File: config.mk
export PLATFORM = ihp-sg13g2
export DESIGN_NAME = branch_resolver
export DESIGN_NICKNAME = d
export VERILOG_FILES = /design/src/rtl/branch_resolver.sv
export SDC_FILE = /design/constraint.sdc
export NUM_CORES = 1
export LEC_CHECK = 0
export BUFFER_PORTS_ARGS = -buffer_cell sg13g2_buf_4
export CAP_MARGIN = 20
export CORE_ASPECT_RATIO = 0.5
export CORE_MARGIN = 25
export CORE_UTILIZATION = 55
export DETAILED_ROUTE_END_ITERATION = 8
export HOLD_SLACK_MARGIN = 0.05
export PLACE_DENSITY_LB_ADDON = 0.12
export SETUP_SLACK_MARGIN = 0.2
export SLEW_MARGIN = 10
export SYNTH_ARGS = -nofsm -noshare
export SYNTH_HDL_FRONTEND = slang
export SYNTH_SLANG_ARGS = --single-unit
File: constraint.sdc
create_clock -name clk -period 12.2 [get_ports clk]
set_input_delay 3.66 -clock clk [delete_from_list [all_inputs] [get_ports clk]]
set_output_delay 3.66 -clock clk [all_outputs]
set_load 0.03 [all_outputs]
File: src/rtl/branch_resolver.sv
// Resolves fetch-time next-PC predictions: jumps in ID, conditional branches in EX.
// Drives BTB/BHT update strobes, redirect/flush controls and saturating statistics.
module branch_resolver #(
  parameter int WORD_SIZE = 16,
  parameter int CNT_WIDTH = 16
) (
  input  logic                 clk,
  input  logic                 reset,
  input  logic                 stall,
  input  logic                 if_valid,
  input  logic [WORD_SIZE-1:0] if_pc,
  input  logic [WORD_SIZE-1:0] if_predicted_pc,
  input  logic                 id_is_jump,
  input  logic [WORD_SIZE-1:0] id_jump_target,
  input  logic                 id_is_branch,
  input  logic [WORD_SIZE-1:0] id_branch_target,
  input  logic                 ex_branch_taken,
  output logic                 update_tag,
  output logic [WORD_SIZE-1:0] pc_for_btb_update,
  output logic [WORD_SIZE-1:0] branch_target_for_btb_update,
  output logic                 update_bht,
  output logic [WORD_SIZE-1:0] pc_real,
  output logic                 branch_correct_or_notCorrect,
  output logic                 redirect_valid,
  output logic [WORD_SIZE-1:0] redirect_pc,
  output logic                 flush_if,
  output logic                 flush_id,
  output logic [CNT_WIDTH-1:0] branch_count,
  output logic [CNT_WIDTH-1:0] mispredict_count
);

  localparam logic [WORD_SIZE-1:0] WORD_ONE = WORD_SIZE'(1);
  localparam logic [CNT_WIDTH-1:0] CNT_ONE  = CNT_WIDTH'(1);
  localparam logic [CNT_WIDTH-1:0] CNT_MAX  = '1;

  logic                 ifid_valid_reg;
  logic [WORD_SIZE-1:0] ifid_pc_reg;
  logic [WORD_SIZE-1:0] ifid_pred_reg;

  logic                 idex_valid_reg;
  logic                 idex_is_branch_reg;
  logic [WORD_SIZE-1:0] idex_pc_reg;
  logic [WORD_SIZE-1:0] idex_pred_reg;
  logic [WORD_SIZE-1:0] idex_target_reg;

  logic [CNT_WIDTH-1:0] branch_count_reg;
  logic [CNT_WIDTH-1:0] mispredict_count_reg;

  logic                 ex_resolve;
  logic                 ex_correct;
  logic                 ex_mispredict;
  logic [WORD_SIZE-1:0] ex_pc_real;
  logic                 id_live;
  logic                 id_jump;
  logic                 id_branch;
  logic                 jump_mispredict;

  always_comb begin
    ex_resolve      = idex_valid_reg & idex_is_branch_reg;
    ex_pc_real      = ex_branch_taken ? idex_target_reg : idex_pc_reg + WORD_ONE;
    ex_correct      = (idex_pred_reg == ex_pc_real);
    ex_mispredict   = ex_resolve & ~ex_correct;
    // An EX mispredict means the ID instruction is on the wrong path.
    id_live         = ifid_valid_reg & ~stall & ~ex_mispredict;
    id_jump         = id_live & id_is_jump;
    id_branch       = id_live & id_is_branch & ~id_is_jump;
    jump_mispredict = id_jump & (ifid_pred_reg != id_jump_target);
  end

  always_comb begin
    update_tag                   = id_jump | id_branch;
    pc_for_btb_update            = '0;
    branch_target_for_btb_update = '0;
    update_bht                   = ex_resolve | id_jump;
    pc_real                      = '0;
    branch_correct_or_notCorrect = 1'b0;
    redirect_valid               = ex_mispredict | jump_mispredict;
    redirect_pc                  = '0;
    flush_if                     = ex_mispredict | jump_mispredict;
    flush_id                     = ex_mispredict;

    if (update_tag) begin
      pc_for_btb_update            = ifid_pc_reg;
      branch_target_for_btb_update = id_jump ? id_jump_target : id_branch_target;
    end

    // EX owns the BHT port; a same-cycle ID jump loses only its BHT write.
    if (ex_resolve) begin
      pc_real                      = ex_pc_real;
      branch_correct_or_notCorrect = ex_correct;
    end else if (id_jump) begin
      pc_real                      = id_jump_target;
      branch_correct_or_notCorrect = ~jump_mispredict;
    end

    if (ex_mispredict) begin
      redirect_pc = ex_pc_real;
    end else if (jump_mispredict) begin
      redirect_pc = id_jump_target;
    end
  end

  always_ff @(posedge clk or posedge reset) begin
    if (reset) begin
      ifid_valid_reg       <= 1'b0;
      ifid_pc_reg          <= '0;
      ifid_pred_reg        <= '0;
      idex_valid_reg       <= 1'b0;
      idex_is_branch_reg   <= 1'b0;
      idex_pc_reg          <= '0;
      idex_pred_reg        <= '0;
      idex_target_reg      <= '0;
      branch_count_reg     <= '0;
      mispredict_count_reg <= '0;
    end else begin
      if (flush_if) begin
        ifid_valid_reg <= 1'b0;
      end else if (!stall) begin
        ifid_valid_reg <= if_valid;
        ifid_pc_reg    <= if_pc;
        ifid_pred_reg  <= if_predicted_pc;
      end

      if (flush_id || stall) begin
        idex_valid_reg <= 1'b0;
      end else begin
        idex_valid_reg     <= ifid_valid_reg;
        idex_is_branch_reg <= id_is_branch;
        idex_pc_reg        <= ifid_pc_reg;
        idex_pred_reg      <= ifid_pred_reg;
        idex_target_reg    <= id_branch_target;
      end

      if (update_bht && branch_count_reg != CNT_MAX) begin
        branch_count_reg <= branch_count_reg + CNT_ONE;
      end
      if (update_bht && !branch_correct_or_notCorrect && mispredict_count_reg != CNT_MAX) begin
        mispredict_count_reg <= mispredict_count_reg + CNT_ONE;
      end
    end
  end

  assign branch_count     = branch_count_reg;
  assign mispredict_count = mispredict_count_reg;

endmodule

==> results of run 1 <==
[metrics by stage]
stage / total power, mW / std cells
2_1_floorplan: 0.8163 / 734
3_3_place_gp: 0.8959 / 910
3_5_place_dp: 0.9025 / 910
4_1_cts: 1.457 / 972
5_1_grt: 1.509 / 972
6_report: 1.457 / 972
[logic make-up (layout without fill, tap and decap cells)]
| group | Yosys count | in the layout | synth area share |
|---|---|---|---|
| and+or+nand+nor | 251 | 251 | 0.1787 |
| DFF | 115 | 115 | 0.4487 |
| AOI/OAI and AO/OA | 110 | 110 | 0.09254 |
| buffers and inverters | 98 | 336 | 0.06936 |
| muxes | 89 | 89 | 0.1286 |
| xor gates and xnor gates | 71 | 71 | 0.08208 |
[cell type report]
cell class / instances / area share
clock inverters: 13 / 0.004303
inverters: 36 / 0.01269
multi-input cells: 521 / 0.3681
flip-flops and latches: 115 / 0.3426
clock buffers: 49 / 0.09146
repair buffers: 238 / 0.1809
[power groups by stage]
stage               sequential [mW]  combinational [mW]  clock, mW
floorplan                     0.644               0.172          0
global route                  0.661               0.271      0.577
finish                        0.654               0.252      0.552
CTS                           0.653               0.250      0.554
global placement              0.653               0.243          0
detailed placement            0.654               0.248          0
[worst max-delay path: stages]
cell and delay, ps:
buf_4 90, inv_1 100, buf_1 150, a221oi_1 110
nand4_1 150, a221oi_1 150, nand4_1 130, or4_1 240
o21ai_1 390, inv_8 70, nor2_2 140, buf_1 170
buf_1 190, and2_1 130, buf_4 110
[layer usage]
metal,up-vias,share of wire,GRT usage
Metal5,-,0.00082,0
Metal4,6,0.037,0.001395
Metal3,230,0.45,0.1653
Metal2,2931,0.51,0.2510
Metal1,3088,-,-
[path summary, 6_finish.rpt]
kind | startpoint | endpoint | slack, ps
max in group asynchronous | reset | idex_pred_reg[6]$_DFFE_PP0N_ | 7320
worst max register to register | idex_pc_reg[3]$_DFFE_PP0N_ | idex_pc_reg[12]$_DFFE_PP0N_ | 8410
min in group asynchronous | reset | ifid_pc_reg[14]$_DFFE_PP0P_ | 3600
worst max-delay path | ex_branch_taken | pc_for_btb_update[10] | 2540
worst min-delay path | mispredict_count[12]$_DFFE_PP0P_ | mispredict_count[12]$_DFFE_PP0P_ | 290
worst min register to register | mispredict_count[12]$_DFFE_PP0P_ | mispredict_count[12]$_DFFE_PP0P_ | 290
[cell usage in the layout (no fill, tap or decap), drive strengths merged]
cell type and instances:
a21o 7, a21oi 11, a221oi 16, a22oi 29, and2 25, and3 4
and4 5, buf 287, dfrbpq 115, inv 49, mux2 89, nand2 68
nand2b 10, nand3 29, nand3b 1, nand4 17, nor2 38, nor2b 23
nor3 9, nor4 14, o21ai 47, or2 6, or4 2, xnor2 48
xor2 23
==> key figures, run 1 <==
Global route
  • Global-route wire length before repair: between 40,000 and 50,000 um
  • Number of global-route vias before repair: 6,324
  • Gr usage total: 0.1019
  • Largest net degree at the start of global routing: 17
  • Grt total ovfl: 0
  • Antenna violations before repair: 0

Cells and area
  • FILL cells: around 920
  • Area Growth Syn to Fin: 30.96%
  • Fin util: 0.7561
  • Final-stage net count: ~1,000
  • Multi-input logic area: roughly 0.0061 sq mm
  • Seq. cell area: 0.005634 sq mm
  • Design Area, Final: 0.01645 sq mm
  • Proportion of layout cells with a drive suffix above 1: 0.2346
  • Antenna fix cells: 0

Synthesis
  • Yosys synthesis warning count: 1
  • Top FF cell, synth: dfrbpq_1
  • Mean Syn Cell Area: between 15 and 20 sq um
  • Seq/Total Area, Yosys: 0.4487
  • Post-synth top area cell: dfrbpq_1
  • Post-synth top area share: 0.4487
  • Post-Syn Nets: 805
  • Flops & latches, synth: 115
  • Most frequent cell after synthesis: dfrbpq_1
  • Main area contributors after synthesis: dfrbpq_1 45%, mux2_1 13%, xnor2_1 5.5%
  • Top cells by count, synth: 115 x dfrbpq_1, 89 x mux2_1, 68 x nand2_1
  • Distinct cell type count after synthesis: 32
  • Synth Cell Area: approximately 0.013 sq mm
  • Synthesized netlist cell count: 734

Setup path
  • Worst setup path category: primary input to primary output
  • CP Capture Type: primary output
  • Critical path peak fanout: 8
  • Required @ worst endpoint: between 8000 and 9000 ps
  • Reg2Reg Depth: 15
  • Arrival @ worst endpoint: ~6000 ps
  • Setup crit start kind: primary input

Placement
  • Pre-CTS setup slack: 2597 ps
  • Port Buffers: 172
  • Placed Area: around 0.015 sq mm
  • DPL Wire Length: roughly 25,000 um
  • RD Place Congestion: 0.5400

STA
  • Final Setup Violations: 0
  • Setup tns final: 0 ps
  • Actual slew at the worst max-slew pin: approximately 470 ps
  • Max-fanout violation count: 1
  • Hold Fails Final Rpt: 0
  • Setup ws final: approximately 2500 ps
  • Rel. slew slack: 0.8106
  • RSZ-0062 raised after global routing: false
  • Fmax: ~100 MHz
  • Final min period: 9659 ps
  • Final worst path period share: 0.7917
  • Final Max Tran Viols: 0
  • Final hold slack: 287.8 ps
  • Clock skew: about 9.2 ps

Run
  • Max-cap viol count: 0

Run status
  • Failing checks: fanout limit
  • Status: finished with violations

Power
  • Sequential share of power: 0.449
  • Combinational power share: 0.173
  • Internal cell power: ~1.1 mW
  • Leakage: between 400 and 500 nW
  • Switch Pwr: approximately 0.35 mW
  • Clock group share of total power: 0.379
  • Sw frac: 0.2376
  • PD cells: 88.62 mW/mm^2
  • Peak VDD IR: around 1.9 mV

Routing
  • DRT Pass-1 Iters: 5
  • Wirelength per Cell: ~33 um
  • DRT antenna net count: 0
  • Initial DRC Count: ~510
  • Via density: around 6.4
  • Metal3 Routed Length: 14,410 um
  • Final wirelength: around 32,000 um
  • Metal2 WL: roughly 16,000 um
  • Metal4 wire len: between 1000 and 1500 um
  • Drc violations: 0
  • Detailed-route via count: 6,255

CTS
  • Setup Buffers After CTS: 0
  • # hold bufs at CTS: 0
  • Clock latency on the worst-skew pair: 370 ps
  • Resize count post-CTS: 0
  • Number of buffers created by CTS: 49
  • H-tree Lvls: 5
  • Clock sinks: between 100 and 150
  • CTS tree: built
  • Root buf cell: buf_8
  • CTS max path bufs: 3
  • Worst-path clk slew: approximately 20 ps

Floorplan
  • Die area: between 0.04 and 0.05 sq mm
  • Die Ht: roughly 160 um
  • Die width: approximately 260 um
  • # Taps: 0
  • Core ar.: 0.02175 sq mm
  • # rows: 27
  • IO Count: 173
  • Initial Util: 0.5773

Worst hold path
  • Hold Path Depth: 1
  • Worst hold path type: flip-flop to flip-flop
(Power assumes the default switching activity.)
==> inputs of run 2 (changes only) <==
Clock period 12.2 ns to 10.1 ns, I/O delays scaled along.
==> run 2 against run 1 <==
The run still ends with fanout limit unresolved; power up 21%; sequential cell count stayed put; routed wire length decreased by 1.7%; count of clock-buffer cells in the layout stayed put; clock power is 21% higher; critical endpoint is now pc_for_btb_update[8].
==> key figures, run 2 (synthesis results as in run 1) <==
CTS
  • Number of buffers created by CTS: 49 (unchanged)
  • Clock sinks: 115 (unchanged)
  • CTS tree: built
  • Resize count post-CTS: 0 (unchanged)
  • Root buf cell: buf_8
  • Setup Buffers After CTS: 0 (unchanged)
  • # hold bufs at CTS: 0 (unchanged)
  • H-tree Lvls: 5 (unchanged)
  • CTS max path bufs: 3 (unchanged)
  • Clock latency on the worst-skew pair: 360 ps (about the same)
  • Worst-path clk slew: 20 ps (about the same)

Setup path
  • Slowest stage delay, CP: 340 ps (-50 ps)
  • Reg2Reg Depth: 15 (unchanged)
  • Worst setup path category: primary input to primary output
  • Critical path peak fanout: 8 (unchanged)
  • CP Launch Point: ex_branch_taken
  • Setup crit start kind: primary input
  • Critical path cell sequence: buf_4, buf_1, buf_1, nor4_1, nor3_1, o21ai_1, or4_1, o21ai_1, inv_8, nor2_2, buf_1, buf_1, and2_1, buf_4
  • Required @ worst endpoint: 7070 ps (-1470 ps)
  • Critical Path Sink: pc_for_btb_update[8]
  • Most common cell on crit path: buf_1
  • WP buf/inv: 7 (unchanged)
  • Worst R2R Setup Slack: 6410 ps (-2000 ps)
  • Worst R2R End: idex_pc_reg[11]$_DFFE_PP0N_
  • Cell family with most CP delay: buffers and inverters
  • Worst path depth: 14 (-1)
  • RR Startpoint: idex_pc_reg[3]$_DFFE_PP0N_
  • Max stage delay cell, worst path: o21ai_1
  • Arrival @ worst endpoint: 5290 ps (-710 ps)
  • CP Capture Type: primary output

Global route
  • Gr usage total: 0.09884 (-0.003039)
  • Grt total ovfl: 0 (unchanged)
  • Largest net degree at the start of global routing: 17 (unchanged)
  • Antenna violations before repair: 0 (unchanged)
  • Global-route wire length before repair: 46,380 um (-2.3%)
  • Number of global-route vias before repair: 6,255 (-1.1%)

Power
  • PD cells: 106.8 mW/mm^2 (+21%)
  • Peak VDD IR: 1.409 mV (-26%)
  • Leakage: 479.4 nW (+0.17%)

Cells and area
  • Area Growth Syn to Fin: 30.96% (unchanged)
  • Proportion of layout cells with a drive suffix above 1: 0.2346 (unchanged)
  • FILL cells: 917 (unchanged)
  • Antenna fix cells: 0 (unchanged)
  • Commonest non-fill, non-tap cell in the layout: buf_4
  • Fin util: 0.7561 (unchanged)
  • Commonest non-fill, non-tap cells in the layout: 172 x buf_4, 115 x dfrbpq_1, 89 x mux2_1
  • Non-Filler Instances: 972 (unchanged)
  • Final-stage net count: 1,032 (unchanged)
  • Seq. cell area: 0.005634 sq mm (unchanged)
  • Multi-input logic area: 0.006053 sq mm (unchanged)

Run
  • Max-cap viol count: 0 (unchanged)

Run status
  • Status: finished with violations
  • Failing checks: fanout limit

STA
  • Clock skew: 7.509 ps (-1.739 ps)
  • Final worst path period share: 0.8235
  • Setup ws final: 1783 ps (-757.8 ps)
  • Hold Fails Final Rpt: 0 (unchanged)
  • Actual slew at the worst max-slew pin: 413.7 ps (-61.19 ps)
  • Fmax: 120.2 MHz
  • Setup tns final: 0 ps (unchanged)
  • Final min period: between 8000 and 9000 ps
  • RSZ-0062 raised after global routing: false
  • Final Max Tran Viols: 0 (unchanged)
  • Final hold slack: 288.7 ps (+0.8610 ps)
  • Final Setup Violations: 0 (unchanged)
  • Rel. slew slack: 0.8350 (+0.02440)
  • Max-fanout violation count: 1 (unchanged)

Routing
  • Metal3 Routed Length: 14,250 um (-1.2%)
  • Drc violations: 0 (unchanged)
  • DRT Pass-1 Iters: 5 (unchanged)
  • Initial DRC Count: 494 (-2.8%)
  • DRT antenna net count: 0 (unchanged)
  • Final wirelength: 31,330 um (-1.7%)
  • Via density: 6.230 (-3.2%)
  • Metal2 WL: 16,240 um (about the same)
  • Metal4 wire len: 823 um (-30%)
  • Detailed-route via count: 6,056 (-3.2%)
  • Wirelength per Cell: 32.23 um (-1.7%)

Floorplan
  • # Taps: 0 (unchanged)
  • Die Ht: 156.8 um (unchanged)
  • Die area: 0.04136 sq mm (unchanged)
  • Die width: 263.7 um (unchanged)
  • # rows: 27 (unchanged)
  • IO Count: 173 (unchanged)
  • Core ar.: 0.02175 sq mm (unchanged)
  • Initial Util: 0.5773 (unchanged)

Placement
  • Port Buffers: 172 (unchanged)
  • DPL Wire Length: 24,960 um (-0.62%)
  • RD Place Congestion: 0.5374 (-0.48%)
  • Pre-CTS setup slack: 1803 ps (-794.3 ps)
  • Placed Cells: 910 (unchanged)

Worst hold path
  • Worst hold path type: flip-flop to flip-flop
run 2: cell counts in the layout (fill, tap and decap cells not counted):
No cell type changed its count.
run 2: layer usage:
| metal | global-route usage | share of wire |
|---|---|---|
| Metal5 | 0 | 0.00067 |
| Metal3 | 0.1647 | 0.45 |
| Metal2 | 0.2392 | 0.52 |
| Metal4 | 0 | 0.026 |
run 2: how the worst min path moves through the flow:
stage | start | end | slack, ps | cells after the start
after global routing | mispredict_count[4]$_DFFE_PP0P_ | mispredict_count[4]$_DFFE_PP0P_ | 310 | 1
after detailed placement | mispredict_count[4]$_DFFE_PP0P_ | mispredict_count[4]$_DFFE_PP0P_ | 280 | 1
after floorplan | idex_target_reg[8]$_DFFE_PP0N_ | idex_target_reg[8]$_DFFE_PP0N_ | 300 | 1
after CTS | mispredict_count[4]$_DFFE_PP0P_ | mispredict_count[4]$_DFFE_PP0P_ | 290 | 1
after global placement | mispredict_count[4]$_DFFE_PP0P_ | mispredict_count[4]$_DFFE_PP0P_ | 280 | 1
final | mispredict_count[12]$_DFFE_PP0P_ | mispredict_count[12]$_DFFE_PP0P_ | 290 | 1
run 2: worst register-to-register path: stages (launching register included):
cell,delay [ps]
dfrbpq_1,250
nand4_1,400
buf_1,220
nor2_1,190
nand3_1,250
o21ai_1,80
nand4_1,150
or4_1,200
o21ai_1,340
inv_8,70
buf_1,180
nor2_2,240
buf_1,270
buf_1,270
buf_1,260
mux2_1,210
run 2: final cells by class:
type                    instances  share of cell area
multi-input cells             521              0.3681
flip-flops and latches        115              0.3426
repair buffers                238              0.1809
clock buffers                  49             0.09146
inverters                      36             0.01269
clock inverters                13            0.004303
run 2: power breakdown:
| group | total, mW | internal (mW) | switching (mW) |
|---|---|---|---|
| registers | 0.789 | 0.720 | 0.0693 |
| logic | 0.302 | 0.149 | 0.153 |
| clock network | 0.666 | 0.472 | 0.193 |
run 2: through the flow:
step                total power, mW  area [sq um]
finish                        1.757         16450
global route                  1.816         16450
CTS                           1.755         16450
detailed placement            1.089         14870
global placement              1.082         14870
floorplan                    0.9860         12560
==> inputs of run 3 (changes only) <==
Clock period 10.1 ns to 7.95 ns, I/O delays scaled along.
==> run 3 against run 2 <==
The run still ends with fanout limit unresolved; critical path depth up 2; core utilization up 0.067 points; design area about the same; global-route usage up 0.14 points; combinational power up 27%; sequential cell count unchanged.
==> key figures, run 3 (synthesis results as in run 1) <==
Run
  • Max-cap viol count: 0 (unchanged)

Global route
  • Gr usage total: 0.1002 (+0.001379)
  • Antenna violations before repair: 0 (unchanged)
  • Grt total ovfl: 0 (unchanged)
  • Number of global-route vias before repair: 6,302 (+0.75%)
  • Global-route wire length before repair: 46,860 um (+1.0%)
  • Largest net degree at the start of global routing: 17 (unchanged)

STA
  • RSZ-0062 raised after global routing: false
  • Final worst path period share: 0.9139
  • Clock skew: 9.193 ps (+1.684 ps)
  • Final Max Tran Viols: 0 (unchanged)
  • Rel. slew slack: 0.7963 (-0.03875)
  • Hold Fails Final Rpt: 0 (unchanged)
  • Fmax: between 100 and 150 MHz
  • Final Setup Violations: 0 (unchanged)
  • Setup ws final: 684.4 ps (-1099 ps)
  • Max-fanout violation count: 1 (unchanged)
  • Setup tns final: 0 ps (unchanged)
  • Actual slew at the worst max-slew pin: 510.8 ps (+97.15 ps)
  • Final min period: just over 7000 ps

Routing
  • Final wirelength: 31,350 um (about the same)
  • Detailed-route via count: 6,132 (+1.3%)
  • Drc violations: 0 (unchanged)
  • DRT antenna net count: 0 (unchanged)
  • Wirelength per Cell: 32.18 um (-0.15%)
  • Initial DRC Count: 417 (-16%)
  • DRT Pass-1 Iters: 5 (unchanged)
  • Via density: 6.296 (+1.0%)

CTS
  • CTS max path bufs: 3 (unchanged)
  • Clock latency on the worst-skew pair: 370 ps (about the same)
  • # hold bufs at CTS: 0 (unchanged)
  • Root buf cell: buf_8
  • H-tree Lvls: 5 (unchanged)
  • Worst-path clk slew: 20 ps (about the same)
  • Number of buffers created by CTS: 49 (unchanged)
  • Setup Buffers After CTS: 0 (unchanged)
  • Clock sinks: 115 (unchanged)
  • CTS tree: built
  • Resize count post-CTS: 0 (unchanged)

Power
  • Sw frac: 0.2362 (about the same)
  • Combinational power share: 0.172 (about the same)
  • Internal cell power: 1.704 mW (+27%)
  • PD cells: 135.6 mW/mm^2 (+27%)
  • Switch Pwr: 0.5272 mW (+27%)
  • Leakage: 482.8 nW (+0.71%)
  • Clock group share of total power: 0.379 (about the same)
  • Peak VDD IR: 1.621 mV (+15%)
  • Final Power: 2.232 mW (+27%)
  • Sequential share of power: 0.449 (about the same)

Worst hold path
  • Worst hold path type: flip-flop to flip-flop

Placement
  • Placed Cells: 912 (+0.22%)
  • Pre-CTS setup slack: 739.1 ps (-1064 ps)
  • DPL Wire Length: 25,230 um (+1.1%)
  • Port Buffers: 172 (unchanged)
  • RD Place Congestion: 0.5335 (-0.73%)

Floorplan
  • # Taps: 0 (unchanged)
  • Die Ht: 156.8 um (unchanged)
  • Die area: 0.04136 sq mm (unchanged)
  • Core ar.: 0.02175 sq mm (unchanged)
  • # rows: 27 (unchanged)
  • Initial Util: 0.5773 (unchanged)
  • Die width: 263.7 um (unchanged)
  • IO Count: 173 (unchanged)

Run status
  • Failing checks: fanout limit
  • Status: finished with violations

Setup path
  • Slowest stage delay, CP: 420 ps (+80 ps)
  • Arrival @ worst endpoint: 4880 ps (-410 ps)
  • CP Capture Type: primary output
  • Setup crit start kind: primary input
  • Max stage delay cell, worst path: o21ai_1
  • Critical path cell sequence: buf_4, buf_1, inv_1, buf_1, a221oi_1, nand4_1, a221oi_1, nand4_1, or4_1, o21ai_1, inv_8, nor2_2, buf_1, buf_1, and2_1, buf_4
  • Worst setup path category: primary input to primary output
  • Most common cell on crit path: buf_1
  • Critical path peak fanout: 8 (unchanged)
  • Required @ worst endpoint: 5570 ps (-1500 ps)

Cells and area
  • Fin util: 0.7568 (about the same)
  • Antenna fix cells: 0 (unchanged)
  • Commonest non-fill, non-tap cells in the layout: 172 x buf_4, 115 x dfrbpq_1, 89 x mux2_1
  • Final-stage net count: 1,034 (+0.19%)
  • Commonest non-fill, non-tap cell in the layout: buf_4
  • Non-Filler Instances: 974 (+0.21%)
  • Proportion of layout cells with a drive suffix above 1: 0.2341 (-0.0004817)
  • Area Growth Syn to Fin: 31.08% (about the same)
==> run 3: stage by stage <==
stage,instance area (sq um),hold slack (ps)
after global placement,14890,279.5
after global routing,16460,303.0
after detailed placement,14890,287.5
after floorplan,12560,298.9
final,16460,287.6
after CTS,16460,292.1
==> run 3: per-layer routing <==
layer	GRT usage	routed length (um)	vias up
Metal5	0	38	-
Metal4	0.0004294	958	3
Metal3	0.1653	14240	189
Metal2	0.2442	16110	2838
Metal1	-	-	3102
==> run 3: final timing paths <==
check | depth (start not counted) | end | slack [ps] | start
min in group asynchronous | 2 | idex_pc_reg[13]$_DFFE_PP0N_ | 2320 | reset
min reg2reg | 1 | mispredict_count[11]$_DFFE_PP0P_ | 290 | mispredict_count[11]$_DFFE_PP0P_
max reg2reg | 15 | ifid_pc_reg[10]$_DFFE_PP0P_ | 4260 | idex_pc_reg[3]$_DFFE_PP0N_
max | 16 | pc_for_btb_update[12] | 680 | ex_branch_taken
max in group asynchronous | 6 | mispredict_count[1]$_DFFE_PP0P_ | 4640 | reset
min | 1 | mispredict_count[11]$_DFFE_PP0P_ | 290 | mispredict_count[11]$_DFFE_PP0P_
==> run 3: power groups by stage <==
stage,sequential (mW),clock [mW],combinational [mW]
floorplan,0.988,0,0.265
global route,1.02,0.881,0.414
finish,1.00,0.845,0.384
detailed placement,1.00,0,0.381
CTS,1.00,0.846,0.383
global placement,1.00,0,0.373
==> run 3: final cells by class <==
type	instances	area (sq um)
multi-input combinational	521	6053
sequential	115	5634
clock inverter	13	70.76
fill	905	5291
clock buffer	49	1504
timing repair buffer	240	2990
inverter	36	208.7
==> run 3: critical path, delay by kind of cell <==
family	cells	cell delay (ps)
and+or+nand+nor	5	780
buffers and inverters	8	1010
AOI/OAI and AO/OA	3	690
